[src/rtl/mem_access_unit.sv]
// -----------------------------------------------------------------------------
// mem_access_unit
//
// Single-port load/store sequencer that sits in front of one port of the
// locked data memory. It accepts one op from the issue stage and drives the
// memory port. It waits for the grant, captures the load data, pulses
// release_lock for one cycle and then returns the result on a valid/ready
// handshake. The lock is held only from the grant cycle to the release pulse.
//
// Optional feature macro: MAU_SUBWORD_LOAD_EN
//   defined   : byte/half loads are supported. The lane is picked by
//               addr[1:0] (little-endian) and sign- or zero-extended. The
//               memory sees a word-aligned address. Sub-word stores are
//               still errors.
//   undefined : any op_size other than word is reported as an error.
//
// Ports
//   clk, rst_n                      clock, async active-low reset
//   op_valid/op_ready               op handshake (ready only in IDLE)
//   op_is_store, op_size,
//   op_unsigned, op_addr,
//   op_wdata, op_issue_id           op fields, latched on acceptance
//   flush                           squash the in-flight op
//   mem_addr, mem_req_read,
//   mem_req_write, mem_issue_id,
//   mem_release, mem_wdata          per-port request to the memory
//   mem_rdata, mem_grant            per-port response from the memory
//   res_valid/res_ready             result handshake
//   res_rdata, res_err              load data (0 for stores), access error
// -----------------------------------------------------------------------------
module mem_access_unit #(
    parameter int ID_WIDTH = 4
) (
    input  logic                clk,
    input  logic                rst_n,
    input  logic                op_valid,
    output logic                op_ready,
    input  logic                op_is_store,
    input  logic [1:0]          op_size,
    input  logic                op_unsigned,
    input  logic [31:0]         op_addr,
    input  logic [31:0]         op_wdata,
    input  logic [ID_WIDTH-1:0] op_issue_id,
    input  logic                flush,
    output logic [31:0]         mem_addr,
    output logic                mem_req_read,
    output logic                mem_req_write,
    output logic [ID_WIDTH-1:0] mem_issue_id,
    output logic                mem_release,
    output logic [31:0]         mem_wdata,
    input  logic [31:0]         mem_rdata,
    input  logic                mem_grant,
    output logic                res_valid,
    input  logic                res_ready,
    output logic [31:0]         res_rdata,
    output logic                res_err
);

    localparam logic [1:0] ST_IDLE    = 2'd0;
    localparam logic [1:0] ST_REQ     = 2'd1;
    localparam logic [1:0] ST_RELEASE = 2'd2;
    localparam logic [1:0] ST_RESP    = 2'd3;

    logic [1:0]          state_reg,    state_next;
    logic [31:0]         addr_reg,     addr_next;
    logic [1:0]          size_reg,     size_next;
    logic                unsigned_reg, unsigned_next;
    logic                store_reg,    store_next;
    logic [31:0]         wdata_reg,    wdata_next;
    logic [ID_WIDTH-1:0] id_reg,       id_next;
    logic [31:0]         rdata_reg,    rdata_next;
    logic                err_reg,      err_next;

    logic                op_err;
    logic [31:0]         load_data;
    logic [31:0]         req_addr;

    // Decide at acceptance time whether the op may touch the memory at all;
    // erroring ops never request the lock.
    always_comb begin
        op_err = 1'b0;
        if (op_size == 2'd3) begin
            op_err = 1'b1;
        end
`ifdef MAU_SUBWORD_LOAD_EN
        if (op_is_store && op_size != 2'd2) begin
            op_err = 1'b1;
        end
`else
        if (op_size != 2'd2) begin
            op_err = 1'b1;
        end
`endif
        if (op_size == 2'd2 && op_addr[1:0] != 2'b00) begin
            op_err = 1'b1;
        end
        if (op_size == 2'd1 && op_addr[0]) begin
            op_err = 1'b1;
        end
    end

`ifdef MAU_SUBWORD_LOAD_EN
    logic [7:0]  byte_lane [4];
    logic [7:0]  byte_sel;
    logic [15:0] half_sel;

    for (genvar gi = 0; gi < 4; gi++) begin : g_lane
        assign byte_lane[gi] = mem_rdata[8*gi +: 8];
    end

    assign byte_sel = byte_lane[addr_reg[1:0]];
    assign half_sel = addr_reg[1] ? mem_rdata[31:16] : mem_rdata[15:0];
    assign req_addr = {addr_reg[31:2], 2'b00};

    always_comb begin
        case (size_reg)
            2'd0:    load_data = {{24{~unsigned_reg & byte_sel[7]}}, byte_sel};
            2'd1:    load_data = {{16{~unsigned_reg & half_sel[15]}}, half_sel};
            default: load_data = mem_rdata;
        endcase
    end
`else
    // Only word loads reach the memory in this build, so the size and sign
    // fields carry no information past acceptance.
    logic unused_subword;
    assign unused_subword = ^{size_reg, unsigned_reg};
    assign load_data      = mem_rdata;
    assign req_addr       = addr_reg;
`endif

    always_comb begin
        state_next    = state_reg;
        addr_next     = addr_reg;
        size_next     = size_reg;
        unsigned_next = unsigned_reg;
        store_next    = store_reg;
        wdata_next    = wdata_reg;
        id_next       = id_reg;
        rdata_next    = rdata_reg;
        err_next      = err_reg;
        case (state_reg)
            ST_IDLE: begin
                if (op_valid && !flush) begin
                    addr_next     = op_addr;
                    size_next     = op_size;
                    unsigned_next = op_unsigned;
                    store_next    = op_is_store;
                    wdata_next    = op_wdata;
                    id_next       = op_issue_id;
                    rdata_next    = 32'd0;
                    err_next      = op_err;
                    state_next    = op_err ? ST_RESP : ST_REQ;
                end
            end
            ST_REQ: begin
                // A grant wins over a simultaneous flush: the lock is already
                // taken and a store has committed, so it must be released.
                if (mem_grant) begin
                    rdata_next = store_reg ? 32'd0 : load_data;
                    state_next = ST_RELEASE;
                end else if (flush) begin
                    state_next = ST_IDLE;
                end
            end
            ST_RELEASE: begin
                state_next = flush ? ST_IDLE : ST_RESP;
            end
            default: begin
                if (flush || res_ready) begin
                    state_next = ST_IDLE;
                end
            end
        endcase
    end

    always_ff @(posedge clk or negedge rst_n) begin
        if (!rst_n) begin
            state_reg    <= ST_IDLE;
            addr_reg     <= 32'd0;
            size_reg     <= 2'd0;
            unsigned_reg <= 1'b0;
            store_reg    <= 1'b0;
            wdata_reg    <= 32'd0;
            id_reg       <= '0;
            rdata_reg    <= 32'd0;
            err_reg      <= 1'b0;
        end else begin
            state_reg    <= state_next;
            addr_reg     <= addr_next;
            size_reg     <= size_next;
            unsigned_reg <= unsigned_next;
            store_reg    <= store_next;
            wdata_reg    <= wdata_next;
            id_reg       <= id_next;
            rdata_reg    <= rdata_next;
            err_reg      <= err_next;
        end
    end

    // Memory-side outputs are qualified by state so the port is quiet
    // whenever no request is outstanding.
    assign op_ready      = (state_reg == ST_IDLE);
    assign mem_req_read  = (state_reg == ST_REQ) && !store_reg;
    assign mem_req_write = (state_reg == ST_REQ) &&  store_reg;
    assign mem_addr      = (state_reg == ST_REQ) ? req_addr : 32'd0;
    assign mem_issue_id  = (state_reg == ST_REQ) ? id_reg : '0;
    assign mem_wdata     = mem_req_write ? wdata_reg : 32'd0;
    assign mem_release   = (state_reg == ST_RELEASE);
    assign res_valid     = (state_reg == ST_RESP);
    assign res_rdata     = res_valid ? rdata_reg : 32'd0;
    assign res_err       = res_valid && err_reg;

endmodule

[config.mk]
export PLATFORM = ihp-sg13g2
export DESIGN_NAME = mem_access_unit
export DESIGN_NICKNAME = d
export VERILOG_FILES = /design/src/rtl/mem_access_unit.sv
export SDC_FILE = /design/constraint.sdc
export NUM_CORES = 1
export LEC_CHECK = 0
export BUFFER_PORTS_ARGS = -buffer_cell sg13g2_buf_2
export CAP_MARGIN = 20
export CELL_PAD_IN_SITES_DETAIL_PLACEMENT = 1
export CELL_PAD_IN_SITES_GLOBAL_PLACEMENT = 1
export CORE_UTILIZATION = 25
export DETAILED_ROUTE_END_ITERATION = 10
export PLACE_DENSITY = 0.51
export SLEW_MARGIN = 10
export SYNTH_ARGS = -nofsm -noshare
export SYNTH_HDL_FRONTEND = slang
export SYNTH_SLANG_ARGS = --single-unit
export TNS_END_PERCENT = 50
[constraint.sdc]
create_clock -name clk -period 1.49 [get_ports clk]
set_input_delay 0.2235 -clock clk [delete_from_list [all_inputs] [get_ports clk]]
set_output_delay 0.2235 -clock clk [all_outputs]
set_load 0.03 [all_outputs]
Yosys cells after proc, flatten, opt, wreduce, memory -nomap -nowiden. Index checks and enable logic that the tools add are counted.

Register bits after elaboration: 104. Input bits: 110. Output and inout port bits: 106. Word-level logic and storage cells: 52.

Equal/unequal tests: 10. Mux-type cells: 19. Reductions and logical operators: 16.

Operators with widths (count): 32-bit 2-to-1 mux (6); 32-bit one-hot mux with 2 select lines (1); 2-bit 2-to-1 mux (6); 2-bit equality test, second input constant (4); 1-bit logical AND (6); 2-bit one-hot mux with 3 select lines (1); 3-bit AND reduction (2); 2-bit by 1-bit equality test with 1-bit output, second input constant (2); 1-bit 2-to-1 mux (4); 4-bit 2-to-1 mux (1); 2-bit inequality test, second input constant (2); 2-bit nonzero test (2); 4-bit nonzero test (1); 3-bit inequality test, second input constant (1); 1-bit zero test (2); 2-bit zero test (1); 2-bit by 1-bit inequality test with 1-bit output, second input constant (1); 2-bit AND reduction (1); 1-bit logical OR (1).

Depth between registers and ports, before layout. Gate-level depths: netlist (run 1).

Depth in word-level cells: 8. Gate-level depth with buffers: 7. Depth with buffers taken out: 3.

Worst setup path before layout (run 1). OpenSTA, ideal clock, no wires.

Kind: reg-to-output. From: reg state_reg[1]. To: out res_rdata[18]. Data arrival time: 909 ps. Data required time: 1266 ps. Slack: 358 ps. Cell stages (with the launch flop): 6. Cells stage by stage: dfrbpq_1 -> buf_16 -> and2_1 -> buf_1 -> buf_1 -> and2_1.

Longest elaborated chain between the ends: 2.

RTL lines: start: declaration (RTL line 64) `logic [1:0] state_reg, state_next;`; start signal: assignment (RTL line 188) `state_reg <= state_next;`; 2-bit equality test (RTL line 209) `assign res_valid = (state_reg == ST_RESP);`; named net res_valid (RTL line 53) `output logic res_valid,`; 32-bit 2-to-1 mux (RTL line 210) `assign res_rdata = res_valid ? rdata_reg : 32'd0;`; end: declaration (RTL line 55) `output logic [31:0] res_rdata,`.

The timed path passes the listed nets, and every way through them passes these cells.

Final worst setup path (run 1).
From: reg state_reg[0]. To: out mem_wdata[1].

Longest elaborated chain between the ends: 3.

RTL lines: 2-bit by 1-bit equality test with 1-bit output (RTL line 204) `assign mem_req_write = (state_reg == ST_REQ) && store_reg;`; 1-bit logical AND (RTL line 204); 32-bit 2-to-1 mux (RTL line 207) `assign mem_wdata = mem_req_write ? wdata_reg : 32'd0;`; end: declaration (RTL line 50) `output logic [31:0] mem_wdata,`.

No other way between the ends.

==> metrics.yaml, run 1 <==
numCtsBuffers: 17
dr.pass1.iters: 4
synth_nets: 538
hp-start: "flush"
p_sw_share_pct: 21.1
tapCellCount: 0
finalPower_mw: 9.89
slowest_stage: "dfrbpq_2"
grt_pass1_wl_um: 33500
worst-setup-path-type: "reg2out"
p_seq_share_pct: 54.4
drt-metal2-wl_um: 11300
die_width_um: 228
hp-class: "in2reg"
post-route-util_pct: 33.9
switchingPower_mw: 2.08
multi_input_area_um2: 3260
ys_seq_area_share_pct: 54.7
fin_skew_ns: 0.00821
syn_area_per_cell_um2: 21.8
synthTopCellsByCount: "dfrbpq_1 (104), and2_1 (103), mux2_1 (102), inv_1 (35), nor3_1 (32)"
setup_viol: 0
yosysTopAreaCellShare_pct: 54.7
place_congestion: 0.573
cts_tree: "done"
finalHoldViolCount: 0
cpPeakStageDelay_ns: 0.21
vias: 3748
regToRegEndpoint: "addr_reg[12]"
clock.fmax_mhz: 720
synthCells: 428
yosys-top-cells-area: "dfrbpq_1 (55%), mux2_1 (20%), and2_1 (10%), buf_16 (6.3%), nor3_1 (3.1%)"
seqCellArea_um2: 5100
slew-limit-headroom_pct: 86.2
drv_fanout: 1
ys.flop_type: "dfrbpq_1"
clkTransAtPathRegs_ns: 0.03
yosysMostFrequentCell: "dfrbpq_1"
dp_slack_ns: 0.191
yosys.area.top_type: "dfrbpq_1"
max-cap-violations: 0
grt_use_total_pct: 5.82
port-buffer-count: 214
cts_root_buffer: "buf_8"
path_cells: "nor2b_2, and2_2, buf_16, buf_8, and2_1, buf_2"
fin_crit_sh_pct: 93.2
start_kind: "register"
status: "finished, violations left"
final.setup.worst_slack_ns: 0.101
postCtsHoldBufs: 0
drt-initial-drc-count: 113
rsz0062_at_grt: "yes"
clock_path_buffers: 2
die_area_um2: 52000
pwr-share-comb_pct: 21.0
area_growth_pct: 32.3
rrSetupSlack_ns: 0.20
antenna_found_initial: 0
cts_htree_levels: 4
metal4WireLength_um: 32
fin_cells: 712
crit_path_end_kind: "primary output"
ir_drop_v: 0.00785
fillers: 2523
avgRoutedWirePerCell_um: 32.0
dp_hpwl_um: 19000
grt_max_degree: 17
hold_depth: 2
r2r-start: "state_reg[1]"
crit_fanout: 8
hold-path-endpoint: "state_reg[0]"
finalNetCount: 816
synthesis.area_um2: 9320
drv_slew: 0
grt_pass1_vias: 4562
whs_ns: 0.0621
cp.required_ns: 1.27
n_antenna_cell: 0
p_int_mw: 7.80
clockPowerShare_pct: 24.6
drc: 0
cts.sinks: 104
reg2reg_depth: 5
rows: 50
die_y_um: 228
synth_warnings: 1
layout-drive-gt1-share_pct: 37.8
clock_latency_ns: 0.30
dr_wl_metal3_um: 11400
power.density_nw_per_um2: 802
p_leak_nw: 1540
ys_ff_latch: 104
viasPerCell: 5.26
period_minus_slack_ns: 1.39
grt_overflow_total: 0
critPathArrivalTime_ns: 1.17
core-area_um2: 36400
ios: 216
violations: "fanout limit"
routed_wl_um: 22800
initial_core_util_pct: 25.6
worst_slew_pin_slew_ns: 0.346
drtAntennaViolNets: 0
dp_cells: 682
yosysUniqueCellTypes: 22
-- critical path, delay by kind of cell (launching register included) --
kind | cells | cell delay [ns]
flops | 1 | 0.21
buf+inv | 3 | 0.28
simple gates | 3 | 0.36
-- cells in the final DEF, fill, tap and decap left out --
cell type	count
a221oi_1	1
a22oi_1	1
and2_1	100
and2_2	3
buf_1	50
buf_16	17
buf_2	208
buf_4	14
buf_8	22
dfrbpq_1	102
dfrbpq_2	2
inv_1	43
mux2_1	102
nand2_1	1
nand2b_1	1
nand2b_2	1
nand3b_1	1
nor2_1	1
nor2b_1	2
nor2b_2	1
nor3_1	32
nor4_1	1
o21ai_1	4
or2_1	1
or2_2	1
-- power groups by stage --
stage	clock network [mW]	logic [mW]	registers, mW
final	2.44	2.07	5.38
after global routing	2.61	2.25	5.48
after CTS	2.51	1.93	5.41
after detailed placement	0	1.93	5.42
after global placement	0	1.89	5.42
after floorplan	0	1.50	5.25
-- metal layers --
metal | part of all wire (%) | GRT usage, % | up-vias
Metal5 | 0 | 0 | -
Metal4 | 0.14 | 0 | 0
Metal2 | 50 | 12.7 | 1708
Metal1 | - | - | 2038
Metal3 | 50 | 10.7 | 2
-- logic make-up after synthesis --
family / count (synthesis) / synth area share (%)
compound gates: 6 / 0.661
buf+inv: 70 / 10.5
flops: 104 / 54.7
mux: 102 / 19.9
simple gates: 146 / 14.3
-- per-stage QoR --
stage          setup TNS (ns)  instance area (um2)
6_report                    0                12300
5_1_grt                -0.150                12300
4_1_cts                     0                11900
3_5_place_dp                0                11100
3_3_place_gp                0                11100
2_1_floorplan               0                 9320
-- timing repair --
action	4_1_cts	5_1_grt
setup buffers	0	5
pin swaps	0	1
endpoints found under the setup margin	72	62
gates resized for setup	10	50
endpoints found under the hold margin	0	0
-- how the worst max path moves through the flow --
stage | start | end | cells after the start
final | state_reg[0] | mem_wdata[1] | 6
after global routing | state_reg[0] | mem_wdata[1] | 6
after CTS | state_reg[0] | mem_wdata[16] | 5
after detailed placement | state_reg[1] | addr_reg[12] | 5
after global placement | flush | addr_reg[7] | 6
after floorplan | state_reg[1] | res_rdata[18] | 5
-- cell type report --
cell class | instances | area share [%]
Clock buffer | 17 | 6.08
Clock inverter | 8 | 0.353
Inverter | 35 | 1.55
Multi-Input combinational cell | 254 | 26.4
Sequential cell | 104 | 41.3
Timing Repair Buffer | 294 | 24.3
(Power assumes the default switching activity.)
==> run 2, diff against run 1 <==
- clock period: 1.49 -> 1.5 ns (I/O delays scaled with it)
==> metrics.yaml, run 2 (synthesis results as in run 1) <==
status: "finished, violations left"
violations: "fanout limit"
start_kind: "register"
port-buffer-count: 214
path_cells: "nor2b_2, buf_2, buf_8, buf_2, and2_1, buf_2"
power.density_nw_per_um2: 808
drt-initial-drc-count: 99
p_int_mw: 7.66
numCtsBuffers: 17
area_growth_pct: 29.3
switchingPower_mw: 2.08
fillers: 2553
hold-path-endpoint: "state_reg[0]"
slew-limit-headroom_pct: 86.1
clock_latency_ns: 0.30
ir_drop_v: 0.00699
routed_wl_um: 22900
period_minus_slack_ns: 1.39
ios: 216
clock.fmax_mhz: 721
finalNetCount: 813
hp-class: "in2reg"
reg2reg_depth: 5
grt_use_total_pct: 5.83
dr.pass1.iters: 4
finalHoldViolCount: 0
placed_area_um2: 11100
tapCellCount: 0
n_antenna_cell: 0
drv_fanout: 1
cts_htree_levels: 4
cpPeakStageDelay_ns: 0.22
pwr-share-comb_pct: 20.2
cts_tree: "done"
grt_pass1_vias: 4553
rrSetupSlack_ns: 0.26
hp-start: "flush"
place_congestion: 0.564
postCtsHoldBufs: 0
final_common_cell: "buf_2"
die_y_um: 228
initial_core_util_pct: 25.6
slowest_stage: "dfrbpq_2"
vias: 3790
layout-drive-gt1-share_pct: 37.4
critPathBufInv: 4
max-cap-violations: 0
setup_viol: 0
cp.required_ns: 1.27
clock_path_buffers: 2
rows: 50
drtAntennaViolNets: 0
drv_slew: 0
die_area_um2: 52000
cts_root_buffer: "buf_8"
worst_slew_pin_slew_ns: 0.348
fin_tns_setup_ns: 0
grt_max_degree: 17
viasPerCell: 5.35
clkTransAtPathRegs_ns: 0.03
core-area_um2: 36400
hold_depth: 2
p_sw_share_pct: 21.4
grt_pass1_wl_um: 33700
grt_overflow_total: 0
layout_common_cells: "buf_2 (229), mux2_1 (102), dfrbpq_1 (102)"
cp_top_family: "buffers and inverters"
drc: 0
fin_crit_sh_pct: 92.5
final_area_um2: 12100
clockPowerShare_pct: 25.1
avgRoutedWirePerCell_um: 32.3
fin_skew_ns: 0.00338
dp_hpwl_um: 19000
crit_path_frequent_cell: "buf_2"
antenna_found_initial: 0
r2r-start: "state_reg[1]"
crit_path_end_kind: "primary output"
die_width_um: 228
crit_fanout: 8
critPathArrivalTime_ns: 1.16
cts.sinks: 104
p_seq_share_pct: 54.7
rsz0062_at_grt: "no"
regToRegEndpoint: "addr_reg[12]"
worst-setup-path-type: "reg2out"
p_leak_nw: 1550
## run 2: cell count changes in the layout (fill, tap and decap cells not counted), sizes merged
cell / before / now
buf: 311 / 308
## run 2: area by class of cell
cell class,count,area [um2],area share (%)
Clock buffer,17,749,6.22
Clock inverter,8,43.5,0.361
Inverter,35,191,1.58
Multi-Input combinational cell,254,3250,27.0
Sequential cell,104,5100,42.3
Timing Repair Buffer,291,2720,22.5
## run 2: metal layers
layer / vias up / GRT usage [%] / routed length (um)
Metal1: 2035 / - / -
Metal2: 1751 / 12.7 / 11300
Metal3: 4 / 10.7 / 11500
Metal4: 0 / 0 / 15
Metal5: - / 0 / 0
## run 2: worst max-delay path by stage
stage	endpoint	cells after the start	startpoint	slack, ns
final	mem_addr[5]	6	state_reg[0]	0.11
after CTS	mem_wdata[28]	5	state_reg[0]	0.0008
after global placement	mem_addr[5]	6	state_reg[0]	0.20
after floorplan	res_rdata[18]	5	state_reg[1]	0.37
after detailed placement	mem_addr[5]	6	state_reg[0]	0.16
after global routing	mem_addr[27]	6	state_reg[0]	0.01
## run 2: through the flow
step                      hold slack, ns  utilization, %  power (mW)  setup WS [ns]  std cells
after floorplan                    0.269               -        6.70          0.366        428
after global placement             0.305            30.4        7.27          0.204        679
after detailed placement           0.310            30.4        7.30          0.162        679
after CTS                         0.0533            32.7        9.80       0.000806        704
after global routing              0.0503            33.1        10.2         0.0103        709
final                             0.0740            33.1        9.74          0.113        709
## run 2: repair_timing
item / 4_1_cts / 5_1_grt
gates resized for setup: 6 / 16
pin swaps: 0 / 1
setup buffers: 0 / 5
setup endpoints to repair: 67 / 92
hold endpoints to repair: 0 / 0
## run 2: power by group through the flow
stage | logic, mW | clock network [mW] | registers (mW)
6_report | 1.97 | 2.44 | 5.33
5_1_grt | 2.14 | 2.61 | 5.43
4_1_cts | 1.94 | 2.51 | 5.36
3_5_place_dp | 1.92 | 0 | 5.38
3_3_place_gp | 1.89 | 0 | 5.38
2_1_floorplan | 1.49 | 0 | 5.22
==> run 3, diff against run 2 <==
--- a/config.mk
+++ b/config.mk
@@ -11,4 +11,5 @@
 export CELL_PAD_IN_SITES_GLOBAL_PLACEMENT = 1
 export CORE_UTILIZATION = 25
+export CTS_BUF_LIST = sg13g2_buf_4 sg13g2_buf_8
 export DETAILED_ROUTE_END_ITERATION = 10
 export PLACE_DENSITY = 0.51
==> constraint.sdc (replaced) <==
create_clock -name clk -period 1.5 [get_ports clk]
set_input_delay 0.225 -clock clk [delete_from_list [all_inputs] [get_ports clk]]
set_output_delay 0.225 -clock clk [all_outputs]
set_load 0.02 [all_outputs]
==> metrics.yaml, run 3 (synthesis results as in run 1) <==
cp_top_family: "buffers and inverters"
p_leak_nw: 1570
clock_path_buffers: 2
drv_fanout: 1
cpPeakStageDelay_ns: 0.21
fin_cells: 708
p_int_mw: 6.84
avgRoutedWirePerCell_um: 32.3
finalHoldViolCount: 0
switchingPower_mw: 1.82
rows: 50
clock.fmax_mhz: 746
cts_htree_levels: 4
p_sw_share_pct: 21.0
tapCellCount: 0
dp_hpwl_um: 19200
fin_crit_sh_pct: 89.4
start_kind: "register"
grt_pass1_vias: 4528
grt_max_degree: 17
hp-class: "in2reg"
rsz0062_at_grt: "no"
crit_path_end_kind: "primary output"
finalNetCount: 812
violations: "fanout limit"
cp.required_ns: 1.27
critPathArrivalTime_ns: 1.12
pwr-share-comb_pct: 20.9
die_area_um2: 52000
area_growth_pct: 24.4
initial_core_util_pct: 25.6
placed_area_um2: 11100
final.setup.worst_slack_ns: 0.159
postCtsHoldBufs: 0
grt_pass1_wl_um: 34000
fin_tns_setup_ns: 0
path_cells: "buf_1, and2_1, buf_2, buf_2, and2_1, buf_2"
fin_skew_ns: 0.00316
critPathBufInv: 4
grt_overflow_total: 0
routed_wl_um: 22900
cts_tree: "done"
status: "finished, violations left"
period_minus_slack_ns: 1.34
n_antenna_cell: 0
layout_common_cells: "buf_2 (225), dfrbpq_1 (103), and2_1 (102), mux2_1 (102), buf_1 (58)"
die_y_um: 228
setup_viol: 0
p_seq_share_pct: 61.5
vias: 3792
crit_fanout: 8
clock_latency_ns: 0.23
ios: 216
worst_slew_pin_slew_ns: 0.362
slew-limit-headroom_pct: 85.5
place_congestion: 0.570
viasPerCell: 5.36
whs_ns: 0.136
slowest_stage: "dfrbpq_2"
power.density_nw_per_um2: 747
worst-setup-path-type: "reg2out"
fillers: 2585
finalPower_mw: 8.66
max-cap-violations: 0
cts_root_buffer: "buf_8"
clockPowerShare_pct: 17.7
final_area_um2: 11600
crit_path_frequent_cell: "buf_2"
antenna_found_initial: 0
port-buffer-count: 214
ir_drop_v: 0.00580
dp_slack_ns: 0.147
cts.sinks: 104
grt_use_total_pct: 5.91
dr.pass1.iters: 4
clkTransAtPathRegs_ns: 0.03
drt-initial-drc-count: 157
rrSetupSlack_ns: 0.18
layout-drive-gt1-share_pct: 35.9
post-route-util_pct: 31.9
core-area_um2: 36400
final_common_cell: "buf_2"
drc: 0
die_width_um: 228
drv_slew: 0
drtAntennaViolNets: 0
numCtsBuffers: 17
dp_cells: 681
[run 3: cell types whose count changed in the layout (fill, tap and decap cells not counted), sizes merged]
cell / previous run / this run
buf: 308 / 307
[run 3: repair_timing]
item,4_1_cts,5_1_grt
resized for setup,3,6
setup endpoints to repair,12,25
setup buffers,0,2
hold endpoints to repair,0,0
pin swaps,0,0
[run 3: layer usage]
layer	GRT usage (%)	wire [um]	vias up
Metal4	0	43	0
Metal3	10.8	11600	8
Metal5	0	0	-
Metal1	-	-	2033
Metal2	13.1	11200	1751
[run 3: power by group through the flow]
stage / Clock, mW / Combinational [mW] / Sequential [mW]
2_1_floorplan: 0 / 1.37 / 5.22
3_3_place_gp: 0 / 1.77 / 5.37
3_5_place_dp: 0 / 1.81 / 5.37
4_1_cts: 1.60 / 1.81 / 5.35
5_1_grt: 1.69 / 1.98 / 5.42
6_report: 1.53 / 1.81 / 5.32
[run 3: layout make-up]
class,instances,area [um2],area share [%]
multi-input combinational,254,3250,28.0
timing repair buffer,290,2610,22.5
clock buffer,17,401,3.46
sequential,104,5100,44.0
clock inverter,8,43.5,0.376
inverter,35,191,1.64
[run 3: final timing paths]
path	startpoint	to	cells past startpoint
worst min-delay path	flush	state_reg[0]	2
worst min register to register	err_reg	err_reg	2
worst max register to register	state_reg[0]	rdata_reg[15]	7
worst max-delay path	state_reg[1]	res_rdata[25]	6
min in group asynchronous	rst_n	wdata_reg[25]	1
max in group asynchronous	rst_n	id_reg[2]	3
